==> src/rtl/key_sel_ctrl_pkg.sv <==
`default_nettype none
// ============================================================================
// Module   : key_sel_ctrl_pkg
// Brief    : Shared debouncer state encodings and default qualification count.
// Revision : 1.0
// ============================================================================
package key_sel_ctrl_pkg;

    typedef enum logic [1:0] {
        RELEASED     = 2'd0,
        PRESS_WAIT   = 2'd1,
        PRESSED      = 2'd2,
        RELEASE_WAIT = 2'd3
    } key_state_t;

    // 20 ms of stable level at 50 MHz
    localparam int c_cnt_max_default = 1000000;

endpackage
`default_nettype wire

==> src/rtl/key_filter.sv <==
`default_nettype none
// ============================================================================
// Module   : key_filter
// Brief    : Two-flop synchronizer, four-state debouncer and one-cycle press pulse.
// Revision : 1.0
// ============================================================================
module key_filter
    import key_sel_ctrl_pkg::*;
#(
    parameter int CNT_MAX = c_cnt_max_default
) (
    input  logic clk,
    input  logic rst,
    input  logic i_key_n,
    output logic o_level,
    output logic o_press
);

    localparam int              c_cw   = $clog2(CNT_MAX + 1);
    localparam logic [c_cw-1:0] c_one  = c_cw'(1);
    localparam logic [c_cw-1:0] c_last = c_cw'(CNT_MAX - 1);
    localparam logic [c_cw-1:0] c_max  = c_cw'(CNT_MAX);

    logic [1:0]      r_sync;
    key_state_t      r_state;
    key_state_t      w_state_nxt;
    logic [c_cw-1:0] r_cnt;
    logic [c_cw-1:0] w_cnt_nxt;
    logic [c_cw-1:0] w_cnt_inc;
    logic            r_press;
    logic            w_press_nxt;
    logic            w_in;

    assign w_in      = r_sync[1];
    assign w_cnt_inc = (r_cnt == c_max) ? r_cnt : r_cnt + c_one;

    always_ff @(posedge clk) begin
        if (rst) begin
            r_sync  <= 2'b11;
            r_state <= RELEASED;
            r_cnt   <= '0;
            r_press <= 1'b0;
        end else begin
            r_sync  <= {r_sync[0], i_key_n};
            r_state <= w_state_nxt;
            r_cnt   <= w_cnt_nxt;
            r_press <= w_press_nxt;
        end
    end

    // The sample that leaves a stable state counts as the first qualifying one.
    always_comb begin
        w_state_nxt = r_state;
        w_cnt_nxt   = r_cnt;
        w_press_nxt = 1'b0;
        case (r_state)
            RELEASED: begin
                if (!w_in) begin
                    w_state_nxt = PRESS_WAIT;
                    w_cnt_nxt   = c_one;
                end
            end
            PRESS_WAIT: begin
                if (w_in) begin
                    w_state_nxt = RELEASED;
                    w_cnt_nxt   = '0;
                end else if (r_cnt >= c_last) begin
                    w_state_nxt = PRESSED;
                    w_cnt_nxt   = '0;
                    w_press_nxt = 1'b1;
                end else begin
                    w_cnt_nxt = w_cnt_inc;
                end
            end
            PRESSED: begin
                if (w_in) begin
                    w_state_nxt = RELEASE_WAIT;
                    w_cnt_nxt   = c_one;
                end
            end
            RELEASE_WAIT: begin
                if (!w_in) begin
                    w_state_nxt = PRESSED;
                    w_cnt_nxt   = '0;
                end else if (r_cnt >= c_last) begin
                    w_state_nxt = RELEASED;
                    w_cnt_nxt   = '0;
                end else begin
                    w_cnt_nxt = w_cnt_inc;
                end
            end
            default: begin
                w_state_nxt = RELEASED;
                w_cnt_nxt   = '0;
            end
        endcase
    end

    assign o_level = !((r_state == PRESSED) || (r_state == RELEASE_WAIT));
    assign o_press = r_press;

endmodule
`default_nettype wire

==> src/rtl/key_sel_ctrl.sv <==
`default_nettype none
// ============================================================================
// Module   : key_sel_ctrl
// Brief    : Debounces eight data keys plus Step/En buttons and drives 8:1 selector controls.
// Revision : 1.0
// ============================================================================
module key_sel_ctrl
    import key_sel_ctrl_pkg::*;
#(
    parameter int CNT_MAX = c_cnt_max_default
) (
    input  logic       Clk,
    input  logic       Reset,
    input  logic [7:0] Key_Raw,
    input  logic       Step_n,
    input  logic       En_n,
    input  logic       Dir,
    output logic [7:0] Key_Out,
    output logic [2:0] Sel_Out,
    output logic       CSn_Out
);

    logic [7:0] w_key_level;
    logic [7:0] w_key_press_unused;
    logic       w_step_level_unused;
    logic       w_en_level_unused;
    logic       w_step_press;
    logic       w_en_press;
    logic [1:0] r_dir_sync;
    logic [7:0] r_key_out;
    logic [2:0] r_sel;
    logic       r_csn;

    generate
        for (genvar i = 0; i < 8; i++) begin : g_key
            key_filter #(.CNT_MAX(CNT_MAX)) u_key_filter (
                .clk     (Clk),
                .rst     (Reset),
                .i_key_n (Key_Raw[i]),
                .o_level (w_key_level[i]),
                .o_press (w_key_press_unused[i])
            );
        end
    endgenerate

    key_filter #(.CNT_MAX(CNT_MAX)) u_step_filter (
        .clk     (Clk),
        .rst     (Reset),
        .i_key_n (Step_n),
        .o_level (w_step_level_unused),
        .o_press (w_step_press)
    );

    key_filter #(.CNT_MAX(CNT_MAX)) u_en_filter (
        .clk     (Clk),
        .rst     (Reset),
        .i_key_n (En_n),
        .o_level (w_en_level_unused),
        .o_press (w_en_press)
    );

    // Step gating reads r_csn before this cycle's toggle lands.
    always_ff @(posedge Clk) begin
        if (Reset) begin
            r_dir_sync <= 2'b00;
            r_key_out  <= 8'hFF;
            r_sel      <= 3'd0;
            r_csn      <= 1'b1;
        end else begin
            r_dir_sync <= {r_dir_sync[0], Dir};
            r_key_out  <= w_key_level;
            if (w_en_press) begin
                r_csn <= ~r_csn;
            end
            if (w_step_press && !r_csn) begin
                r_sel <= r_dir_sync[1] ? r_sel - 3'd1 : r_sel + 3'd1;
            end
        end
    end

    assign Key_Out = r_key_out;
    assign Sel_Out = r_sel;
    assign CSn_Out = r_csn;

endmodule
`default_nettype wire

==> config.mk <==
export PLATFORM = ihp-sg13g2
export DESIGN_NAME = key_sel_ctrl
export DESIGN_NICKNAME = d
export VERILOG_FILES = /design/src/rtl/key_sel_ctrl_pkg.sv /design/src/rtl/key_filter.sv /design/src/rtl/key_sel_ctrl.sv
export SDC_FILE = /design/constraint.sdc
export NUM_CORES = 1
export LEC_CHECK = 0
export ABC_AREA = 1
export BUFFER_PORTS_ARGS = -buffer_cell sg13g2_buf_4
export CAP_MARGIN = 20
export CORE_MARGIN = 22
export CORE_UTILIZATION = 50
export DETAILED_ROUTE_END_ITERATION = 7
export PLACE_DENSITY = 0.71
export SKIP_CTS_REPAIR_TIMING = 1
export SLEW_MARGIN = 20
export SYNTH_ARGS = -nofsm -noshare
export SYNTH_HDL_FRONTEND = slang
export SYNTH_SLANG_ARGS = --single-unit
==> constraint.sdc <==
create_clock -name Clk -period 1.8 [get_ports Clk]
set_input_delay 0.18 -clock Clk [delete_from_list [all_inputs] [get_ports Clk]]
set_output_delay 0.18 -clock Clk [all_outputs]
set_load 0.005 [all_outputs]
==> summary.txt, run 1 <==
Drt
  • Final antenna-violating net count: 0
  • Overall via count from detail_route: 11,347
  • Wirelength, routed: about 37,000 um
  • Initial drt markers: 538
  • DR pass1 iterations: 4
  • Remaining DRCs: 0
  • Avg WL per Cell: 17.7 um
  • Number of vias per cell: 5.41

Clock network
  • Maximum clock path buffer count: 3
  • CTS buffer count: between 40 and 50
  • Clock latency of the later-clocked register in the worst-skew pair: slightly below 300 ps
  • Root buffer selected by CTS: sg13g2_buf_8
  • CTS sink count: ~260
  • H-tree lvl count: 3
  • CTS tree: done
  • Clock-pin transition on the worst setup and hold timing paths: 20 ps

Critical path
  • Largest fanout of any net on the critical path: 4
  • Type of the setup path with the least slack: reg2reg
  • Arr. time, crit path: roughly 2000 ps
  • Startpoint of the most critical register-to-register path: g_key[0].u_key_filter.r_cnt[1]$_SDFFE_PP0P_
  • Crit. End Element: flop
  • Data required, critical path: roughly 2000 ps
  • Crit. Startpoint: g_key[0].u_key_filter.r_cnt[1]$_SDFFE_PP0P_
  • Category of the worst setup path launch point: flop

STA
  • Slew at the pin closest to its max-slew limit: 365 ps
  • Worst relative slew slack: 85.4%
  • Number of max-fanout violations in the final report: 0
  • Unrepaired setup endpoints after global routing: true
  • Least setup slack across all paths after layout: -80.0 ps
  • Maximum clock rate: 532 MHz
  • Min cycle time layout: 1880 ps
  • Setup violations, final: 2
  • Share of the cycle needed by the critical path after routing: 104%
  • Number of max-slew violations in the final report: 0
  • Setup Skew: 10.3 ps
  • Final-report hold violation count: 0

Global route
  • Number of global-route vias before repair: between 10,000 and 15,000
  • Antenna violations before repair: 0
  • Overall global routing resource usage: 6.84%
  • Overflow left after global routing: 0
  • Pin count of the biggest net entering global routing: 9
  • Global-route wire length before repair: 60,500 um

Floorplan
  • Chip height: 264 um
  • Placeable core area: between 0.04 and 0.05 sq mm
  • Rows: 57
  • Well tap count: 0
  • Initial Util: 51.0%
  • X dimension of the die: 264 um
  • Number of top-level pins: 25
  • Floorplan die area: 0.0695 sq mm

Yosys
  • Yosys top cell by area: sg13g2_dfrbpq_1
  • Most repeated cell in the gate-level netlist after synthesis: sg13g2_nand2_1
  • Share of synthesized area occupied by flip-flops and latches: between 50 and 60%
  • Flip-flop cell with the highest count after synthesis: sg13g2_dfrbpq_1
  • Syn avg cell area: 14.4 sq um
  • Fraction of synthesized cell area taken by the top area cell type: 52.0%
  • Post-synth top cells: 265 x sg13g2_nand2_1, 260 x sg13g2_inv_1, 256 x sg13g2_dfrbpq_1
  • Synth unique cells: 28
  • Number of synthesized register bits: 256
  • Count of mapped cells out of synthesis: 1,670
  • Yosys Warn Count: 1
  • Cell types occupying the most area after synthesis: sg13g2_dfrbpq_1 52%, sg13g2_nand2_1 8.0%, sg13g2_inv_1 5.9%
  • Post-synthesis instance area: 0.0241 sq mm

Placed design
  • Placed wire-length estimate after detailed placement: 27,300 um
  • Number of cells in the design after placement: roughly 2,000
  • Number of buffers inserted by port buffering: 24
  • Area of placed instances: 0.0265 sq mm
  • Gpl congestion: 0.459

Power
  • Power density over the cells: 436 mW/mm^2
  • Total leakage power: 1.26 uW
  • Final Total Pwr: 12,600 uW
  • Peak supply drop: slightly below 8000 uV

Final layout
  • Final design area excluding fillers: 0.0290 sq mm
  • Area growth from synthesis to final layout: 20.1%
  • Number of non-filler instances in the completed layout: 2,097
  • Ant. Diodes: 0
  • Share of final-layout standard cells stronger than drive strength 1: ~8.1%
  • Final nets: approximately 2,100

Status
  • Outcome: complete, but fails checks
  • Violations in the final reports: negative setup slack

Job
  • Max Cap Viol: 0

Min path
  • Class of the tightest hold or removal check: in2reg
  • Hold Crit Start: Dir
## cell families (layout without fill, tap and decap cells)
kind of cell	Yosys count	count (layout)	share of synthesized area [%]
flops	256	256	52.0
other cells	1	256	0.0301
xor+xnor	13	13	0.783
compound gates	199	199	7.88
buf+inv	305	477	7.30
simple gates	896	896	32.0
## layer usage
metal   wire [um]  vias to the layer above  GRT usage [%]
Metal2      21100                     4876           17.4
Metal5          0                        -              0
Metal3      15300                      164           10.6
Metal1          -                     6307              -
Metal4        788                        0          0.107
## area by class of cell
| type | instances | area, sq um |
|---|---|---|
| clock buffers | 41 | 1660 |
| flip-flops and latches | 256 | 12600 |
| tie cells | 256 | 1860 |
| fillers | 2519 | 18300 |
| multi-input cells | 1108 | 9970 |
| repair buffers | 175 | 1470 |
| inverters | 261 | 1430 |
## path summary, 6_finish.rpt
path | endpoint | slack (ps) | cells after the start
setup reg to reg | g_key[0].u_key_filter.r_cnt[7]$_SDFFE_PP0P_ | -80 | 19
setup / recovery | g_key[0].u_key_filter.r_cnt[7]$_SDFFE_PP0P_ | -80 | 19
hold reg to reg | r_dir_sync[1]$_SDFF_PP0_ | 260 | 1
hold / removal | r_dir_sync[0]$_SDFF_PP0_ | 40 | 2
## sequential cells by signal, summed over array words and instances, names as in the netlist
register / flops
g_key.u_key_filter.r_cnt: 160
u_en_filter.r_cnt: 20
u_step_filter.r_cnt: 20
g_key.u_key_filter.r_state: 16
g_key.u_key_filter.r_sync: 16
Key_Out: 8
Sel_Out: 3
r_dir_sync: 2
u_en_filter.r_state: 2
u_en_filter.r_sync: 2
u_step_filter.r_state: 2
u_step_filter.r_sync: 2
CSn_Out: 1
u_en_filter.o_press: 1
u_step_filter.o_press: 1
## per-stage QoR
| step | hold slack [ps] | utilization [%] | worst slack [ps] | TNS, ps |
|---|---|---|---|---|
| global route | 1.95 | 61.3 | -185 | -1350 |
| floorplan | 246 | - | 224 | 0 |
| CTS | 14.3 | 59.5 | 3.70 | 0 |
| global placement | 253 | 56.0 | 105 | 0 |
| detailed placement | 252 | 56.0 | 17.6 | 0 |
| finish | 42.6 | 61.3 | -80.0 | -106 |
## worst max-delay path: stages, from the launching register on
cell and delay, ps:
sg13g2_dfrbpq_2 190, sg13g2_nand3_1 160, sg13g2_nor2_2 110, sg13g2_nand2_2 70
sg13g2_nor2_2 100, sg13g2_nand3_1 170, sg13g2_buf_1 120, sg13g2_buf_1 80
sg13g2_buf_1 70, sg13g2_buf_1 60, sg13g2_buf_1 60, sg13g2_buf_1 60
sg13g2_buf_1 70, sg13g2_buf_1 60, sg13g2_buf_1 70, sg13g2_buf_1 70
sg13g2_buf_1 70, sg13g2_buf_1 60, sg13g2_nand3_1 40, sg13g2_a21oi_1 50
## where the power goes
group	internal, uW	total (uW)	switching [uW]
clock network	2950	4530	1580
logic	94.1	364	270
registers	7720	7750	27.0
## cells in the final DEF, fill, tap and decap left out, types with 7 or more instances in the layout
cell,instances
sg13g2_nor3_1,115
sg13g2_a221oi_1,16
sg13g2_o21ai_1,44
sg13g2_nor3_2,28
sg13g2_nand2_1,255
sg13g2_dfrbpq_2,15
sg13g2_nor2_1,164
sg13g2_inv_1,257
sg13g2_xnor2_1,10
sg13g2_nand2_2,20
sg13g2_buf_1,139
sg13g2_nand2b_1,40
sg13g2_tiehi,256
sg13g2_nor2_2,24
sg13g2_buf_4,25
sg13g2_nor4_1,24
sg13g2_buf_16,32
sg13g2_and2_1,8
sg13g2_dfrbpq_1,241
sg13g2_nand3_1,129
sg13g2_buf_8,9
sg13g2_nand3b_1,14
sg13g2_buf_2,11
sg13g2_nand4_1,53
sg13g2_a21oi_1,136
sg13g2_and3_1,7
sg13g2_nor2b_1,10
(Power assumes the default switching activity.)
==> run 2: changes to the inputs <==
- CORE_UTILIZATION: 50 -> 53
- PLACE_DENSITY: 0.71 -> 0.75
==> summary.txt, run 2 (same netlist as run 1, synthesis figures left out) <==
Clock network
  • Clock latency of the later-clocked register in the worst-skew pair: around 290 ps
  • CTS sink count: 256
  • Root buffer selected by CTS: sg13g2_buf_8
  • CTS tree: done
  • H-tree lvl count: 3
  • CTS buffer count: 41
  • Maximum clock path buffer count: 3
  • Clock-pin transition on the worst setup and hold timing paths: 20 ps

Final layout
  • Commonest non-fill, non-tap cells in the layout: 257 x sg13g2_inv_1, 256 x sg13g2_tiehi, 256 x sg13g2_nand2_1
  • Area growth from synthesis to final layout: 20.1%
  • Area occupied by registers: 0.0126 sq mm
  • Final nets: 2,106
  • Area of combinational cells with multiple inputs: approximately 0.01 sq mm
  • Regs by FF count: g_key.u_key_filter.r_cnt x160, u_en_filter.r_cnt x20, u_step_filter.r_cnt x20
  • Most frequent standard cell in the layout excluding fill and tap cells: sg13g2_inv_1
  • Ant. Diodes: 0
  • Largest register by flop count: g_key.u_key_filter.r_cnt
  • Number of flip-flops in the largest register: 160
  • Share of final-layout standard cells stronger than drive strength 1: 8.23%
  • Count of filler cells inserted in the layout: 2,317

Critical path
  • Critical Path Most Common Cell: sg13g2_nor3_2
  • Crit-path cells: nand2_2 -> nor3_2 -> nand4_1 -> nor3_2 -> nand3_1 -> nor3_2 -> nand3_1 -> nor3_2 -> and2_1 -> buf_1 -> nor3_1
  • Slowest library cell on the worst path: sg13g2_nand4_1
  • Arr. time, crit path: 1930 ps
  • Critical path's largest stage delay: 220 ps
  • Type of the setup path with the least slack: reg2reg
  • Category of the worst setup path launch point: flop
  • Cell class contributing the biggest share of worst-path delay: simple AND/OR/NAND/NOR gates
  • Worst path bufs/invs: 1
  • Data required, critical path: 1960 ps
  • Largest fanout of any net on the critical path: 4
  • Crit. End Element: flop

STA
  • Unrepaired setup endpoints after global routing: true
  • Share of the cycle needed by the critical path after routing: 98.0%
  • Setup Skew: 6.89 ps
  • Min cycle time layout: ~1800 ps
  • Post-Route Hold Slack: approximately 48 ps
  • Number of max-slew violations in the final report: 0
  • Number of max-fanout violations in the final report: 0
  • Least setup slack across all paths after layout: about 37 ps
  • Setup violations, final: 0
  • Slew at the pin closest to its max-slew limit: 332 ps
  • Final-report hold violation count: 0
  • Worst relative slew slack: 86.8%
  • Setup Total Neg Slack: 0 ps
  • Maximum clock rate: ~570 MHz

Drt
  • DR pass1 iterations: 4
  • Final antenna-violating net count: 0
  • Number of vias per cell: 5.51
  • Avg WL per Cell: 18.1 um
  • Overall via count from detail_route: 11,514
  • Wirelength, routed: 37,800 um
  • Remaining DRCs: 0
  • Initial drt markers: 578

Placed design
  • Placed wire-length estimate after detailed placement: around 28,000 um
  • Post-Place Worst Slack: ~20 ps
  • Gpl congestion: 0.459
  • Number of buffers inserted by port buffering: 24

Global route
  • Global-route wire length before repair: 62,500 um
  • Antenna violations before repair: 0
  • Overall global routing resource usage: 7.42%
  • Overflow left after global routing: 0
  • Number of global-route vias before repair: ~11,000
  • Pin count of the biggest net entering global routing: 9

Min path
  • Class of the tightest hold or removal check: in2reg

Floorplan
  • Rows: 56
  • Number of top-level pins: 25
  • Well tap count: 0
  • Initial Util: 53.5%
  • Floorplan die area: 0.0662 sq mm
  • X dimension of the die: 257 um
  • Chip height: 257 um
  • Placeable core area: 0.0451 sq mm

Power
  • Final Total Pwr: 12,600 uW
  • Power density over the cells: 437 mW/mm^2
  • Peak supply drop: between 10,000 and 15,000 uV
  • Total leakage power: around 1.1 uW

Status
  • Outcome: complete, no violations

Job
  • Max Cap Viol: 0
## run 2: where the power goes
part	total, uW	internal, uW	switching (uW)
combinational	368	94.3	274
clock	4530	2950	1580
sequential	7750	7720	28.4
total	12600	10800	1880
## run 2: per-layer routing
metal   global-route usage [%]  routed length, um
Metal2                    19.6              21700
Metal3                    11.0              15100
Metal4                       0               1110
Metal5                       0                  2
## run 2: final timing paths
path	start	to	slack, ps	depth (start not counted)
worst max-delay path	g_key[4].u_key_filter.r_cnt[1]$_SDFFE_PP0P_	g_key[4].u_key_filter.r_cnt[16]$_SDFFE_PP0P_	40	11
worst max register to register	g_key[4].u_key_filter.r_cnt[1]$_SDFFE_PP0P_	g_key[4].u_key_filter.r_cnt[16]$_SDFFE_PP0P_	40	11
worst min register to register	g_key[6].u_key_filter.r_sync[0]$_SDFF_PP1_	g_key[6].u_key_filter.r_sync[1]$_SDFF_PP1_	260	1
worst min-delay path	Key_Raw[3]	g_key[3].u_key_filter.r_sync[0]$_SDFF_PP1_	50	2
## run 2: metrics by stage
step / cell area (sq um) / util, % / cells
after detailed placement: 26500 / 58.8 / 1980
final: 29000 / 64.2 / 2091
after floorplan: 26000 / - / 1925
after global routing: 29000 / 64.2 / 2091
after CTS: 28200 / 62.5 / 2021
after global placement: 26500 / 58.8 / 1980
## run 2: cell type report
cell class / instances / share of cell area, %
tie cells: 256 / 6.42
flip-flops and latches: 256 / 43.4
clock buffers: 41 / 5.75
repair buffers: 169 / 4.97
multi-input cells: 1108 / 34.5
inverters: 261 / 4.93
==> run 3: changes to the inputs <==
- ABC_AREA: 1 -> unset
==> summary.txt, run 3 <==
Floorplan
  • Floorplan die area: 0.0682 sq mm
  • Initial Util: between 50% and 60%
  • Number of top-level pins: 25
  • X dimension of the die: about 260 um
  • Rows: 57
  • Well tap count: 0
  • Chip height: between 200 and 300 um
  • Placeable core area: around 0.047 sq mm

Yosys
  • Post-synth top cells: 256 x sg13g2_dfrbpq_1, 168 x sg13g2_nor2_1, 127 x sg13g2_nand2_1
  • Number of synthesized register bits: 256
  • Syn avg cell area: roughly 17 sq um
  • Post-synthesis instance area: 0.0250 sq mm
  • Yosys top cell by area: sg13g2_dfrbpq_1
  • Count of mapped cells out of synthesis: 1,515
  • Most repeated cell in the gate-level netlist after synthesis: sg13g2_dfrbpq_1
  • Flip-flop cell with the highest count after synthesis: sg13g2_dfrbpq_1
  • Share of synthesized area occupied by flip-flops and latches: 50.1%
  • Synth unique cells: 35
  • Cell types occupying the most area after synthesis: sg13g2_dfrbpq_1 50%, sg13g2_nor2_1 4.9%, sg13g2_xor2_1 4.4%
  • Yosys Warn Count: 1
  • Fraction of synthesized cell area taken by the top area cell type: 50.1%

Placed design
  • Area of placed instances: 0.0265 sq mm
  • Placed wire-length estimate after detailed placement: 25,400 um
  • Number of buffers inserted by port buffering: 24
  • Gpl congestion: 0.474
  • Number of cells in the design after placement: 1,740

Global route
  • Grt peak-use layer: Metal2
  • Global routing Metal4 resource utilization: 0%
  • GR Layer Usage Metal3: 10.2%
  • Global-route wire length before repair: 58,700 um
  • GR Metal2 Demand/Resource: 17.4%
  • Antenna violations before repair: 0
  • Overflow left after global routing: 0
  • Pin count of the biggest net entering global routing: 9
  • Overall global routing resource usage: 6.69%
  • Number of global-route vias before repair: 10,318

Final layout
  • Ant. Diodes: 0
  • Final nets: roughly 1,800
  • Regs by FF count: g_key.u_key_filter.r_cnt x160, u_en_filter.r_cnt x20, u_step_filter.r_cnt x20
  • Final design area excluding fillers: between 0.02 and 0.03 sq mm
  • Commonest non-fill, non-tap cells in the layout: 256 x sg13g2_dfrbpq_1, 256 x sg13g2_tiehi, 168 x sg13g2_nor2_1
  • Number of flip-flops in the largest register: 160
  • Share of final-layout standard cells stronger than drive strength 1: 5.33%
  • Final core utilization: 60.2%
  • Largest register by flop count: g_key.u_key_filter.r_cnt
  • Number of non-filler instances in the completed layout: 1,781
  • Area growth from synthesis to final layout: 12.5%

Critical path
  • Arr. time, crit path: 1800 ps
  • Category of the worst setup path launch point: flop
  • Crit. End Element: flop
  • Endpoint of the worst-slack reg-to-reg timing path: g_key[1].u_key_filter.r_cnt[18]$_SDFFE_PP0P_
  • Worst-case reg-to-reg path depth: 7
  • Largest fanout of any net on the critical path: 8
  • Type of the setup path with the least slack: reg2reg
  • Data required, critical path: 1970 ps
  • Reg2reg setup slack: about 170 ps
  • Startpoint of the most critical register-to-register path: g_key[1].u_key_filter.r_cnt[2]$_SDFFE_PP0P_

STA
  • Setup violations, final: 0
  • Min cycle time layout: 1630 ps
  • Number of max-slew violations in the final report: 0
  • Share of the cycle needed by the critical path after routing: 90.4%
  • Worst relative slew slack: 83.0%
  • Setup Total Neg Slack: 0 ps
  • Slew at the pin closest to its max-slew limit: between 400 and 500 ps
  • Setup Skew: 7.56 ps
  • Final-report hold violation count: 0
  • Maximum clock rate: 615 MHz
  • Number of max-fanout violations in the final report: 0
  • Post-Route Hold Slack: 44.4 ps
  • Unrepaired setup endpoints after global routing: false

Drt
  • Avg WL per Cell: 19.3 um
  • Length of routed Metal3 wiring: 14,100 um
  • Wl on Metal2: 19,400 um
  • Remaining DRCs: 0
  • Overall via count from detail_route: 10,213
  • Metal4 layer wire length in the routed design: 720 um
  • Wirelength, routed: 34,300 um
  • Initial drt markers: 483
  • Final antenna-violating net count: 0
  • DR pass1 iterations: 5
  • Number of vias per cell: 5.73

Power
  • Power density over the cells: 444 mW/mm^2
  • Peak supply drop: 14,100 uV
  • Total leakage power: 1.30 uW

Clock network
  • Clock-pin transition on the worst setup and hold timing paths: 20 ps
  • Clock latency of the later-clocked register in the worst-skew pair: approximately 290 ps
  • CTS buffer count: 41
  • Root buffer selected by CTS: sg13g2_buf_8
  • Maximum clock path buffer count: 3
  • CTS sink count: roughly 260
  • H-tree lvl count: 3
  • CTS tree: done

Min path
  • Class of the tightest hold or removal check: in2reg
  • End point of the worst hold path: r_dir_sync[0]$_SDFF_PP0_
  • Hold Crit Start: Dir
  • Worst hold path depth: 2

Status
  • Outcome: complete, no violations

Job
  • Max Cap Viol: 0
## run 3: changes by cell type in the layout (fill, tap and decap cells not counted), sizes merged, moves of 33 or more
cell / previous run / this run
inv: 261 / 80
nand2: 275 / 127
buf: 210 / 118
a21oi: 137 / 50
nor3: 143 / 70
xor2: 3 / 76
nand3: 129 / 60
o21ai: 44 / 94
xnor2: 10 / 59
or2: 4 / 48
a21o: 2 / 41
and2: 8 / 41
## run 3: cells by family after synthesis
group | synth area share, %
other | 0.0290
multiplexers | 0.363
buffers and inverters | 6.35
AND/OR/NAND/NOR | 26.7
XOR/XNOR | 7.84
AO/OA/AOI/OAI | 8.57
flip-flops | 50.1
## run 3: metrics by stage
stage               total power, uW  worst slack [ps]
finish                        12500               173
global route                  12800              47.2
CTS                           12600               191
detailed placement             8030               196
global placement               8030               260
floorplan                      7980               460
## run 3: layer usage
| layer | vias up | share of wire, % |
|---|---|---|
| Metal1 | 5612 | - |
| Metal2 | 4453 | 57 |
| Metal3 | 145 | 41 |
| Metal4 | 3 | 2.1 |
| Metal5 | - | 0.026 |
## run 3: power breakdown
group	internal [uW]	switching, uW	total (uW)
registers	7690	23.6	7710
logic	70.2	197	267
clock network	2950	1560	4500
total	10700	1780	12500
## run 3: layout make-up
cell class / instances / area, sq um
fillers: 2412 / 18600
flip-flops and latches: 256 / 12500
multi-input cells: 1071 / 10900
tie cells: 256 / 1860
clock buffers: 41 / 1660
repair buffers: 77 / 758
inverters: 80 / 435
## run 3: critical path: stages (launching register included)
cell and delay, ps:
sg13g2_dfrbpq_1 230, sg13g2_nand4_1 250, sg13g2_nor3_2 150, sg13g2_and4_1 240
sg13g2_nor3_2 70, sg13g2_o21ai_1 320, sg13g2_buf_2 190, sg13g2_nor2_1 50
## run 3: worst max path at each step
stage                                                     start                                           end  slack [ps]  depth (start not counted)
finish              g_key[1].u_key_filter.r_cnt[2]$_SDFFE_PP0P_  g_key[1].u_key_filter.r_cnt[18]$_SDFFE_PP0P_         170                          7
floorplan                     u_en_filter.r_cnt[2]$_SDFFE_PP0P_            u_en_filter.r_cnt[13]$_SDFFE_PP0P_         460                          9
global placement    g_key[1].u_key_filter.r_cnt[1]$_SDFFE_PP0P_  g_key[1].u_key_filter.r_cnt[19]$_SDFFE_PP0P_         260                          7
global route        g_key[1].u_key_filter.r_cnt[2]$_SDFFE_PP0P_  g_key[1].u_key_filter.r_cnt[19]$_SDFFE_PP0P_          50                          7
detailed placement  g_key[1].u_key_filter.r_cnt[1]$_SDFFE_PP0P_  g_key[1].u_key_filter.r_cnt[18]$_SDFFE_PP0P_         200                          7
CTS                 g_key[1].u_key_filter.r_cnt[2]$_SDFFE_PP0P_  g_key[1].u_key_filter.r_cnt[18]$_SDFFE_PP0P_         190                          7
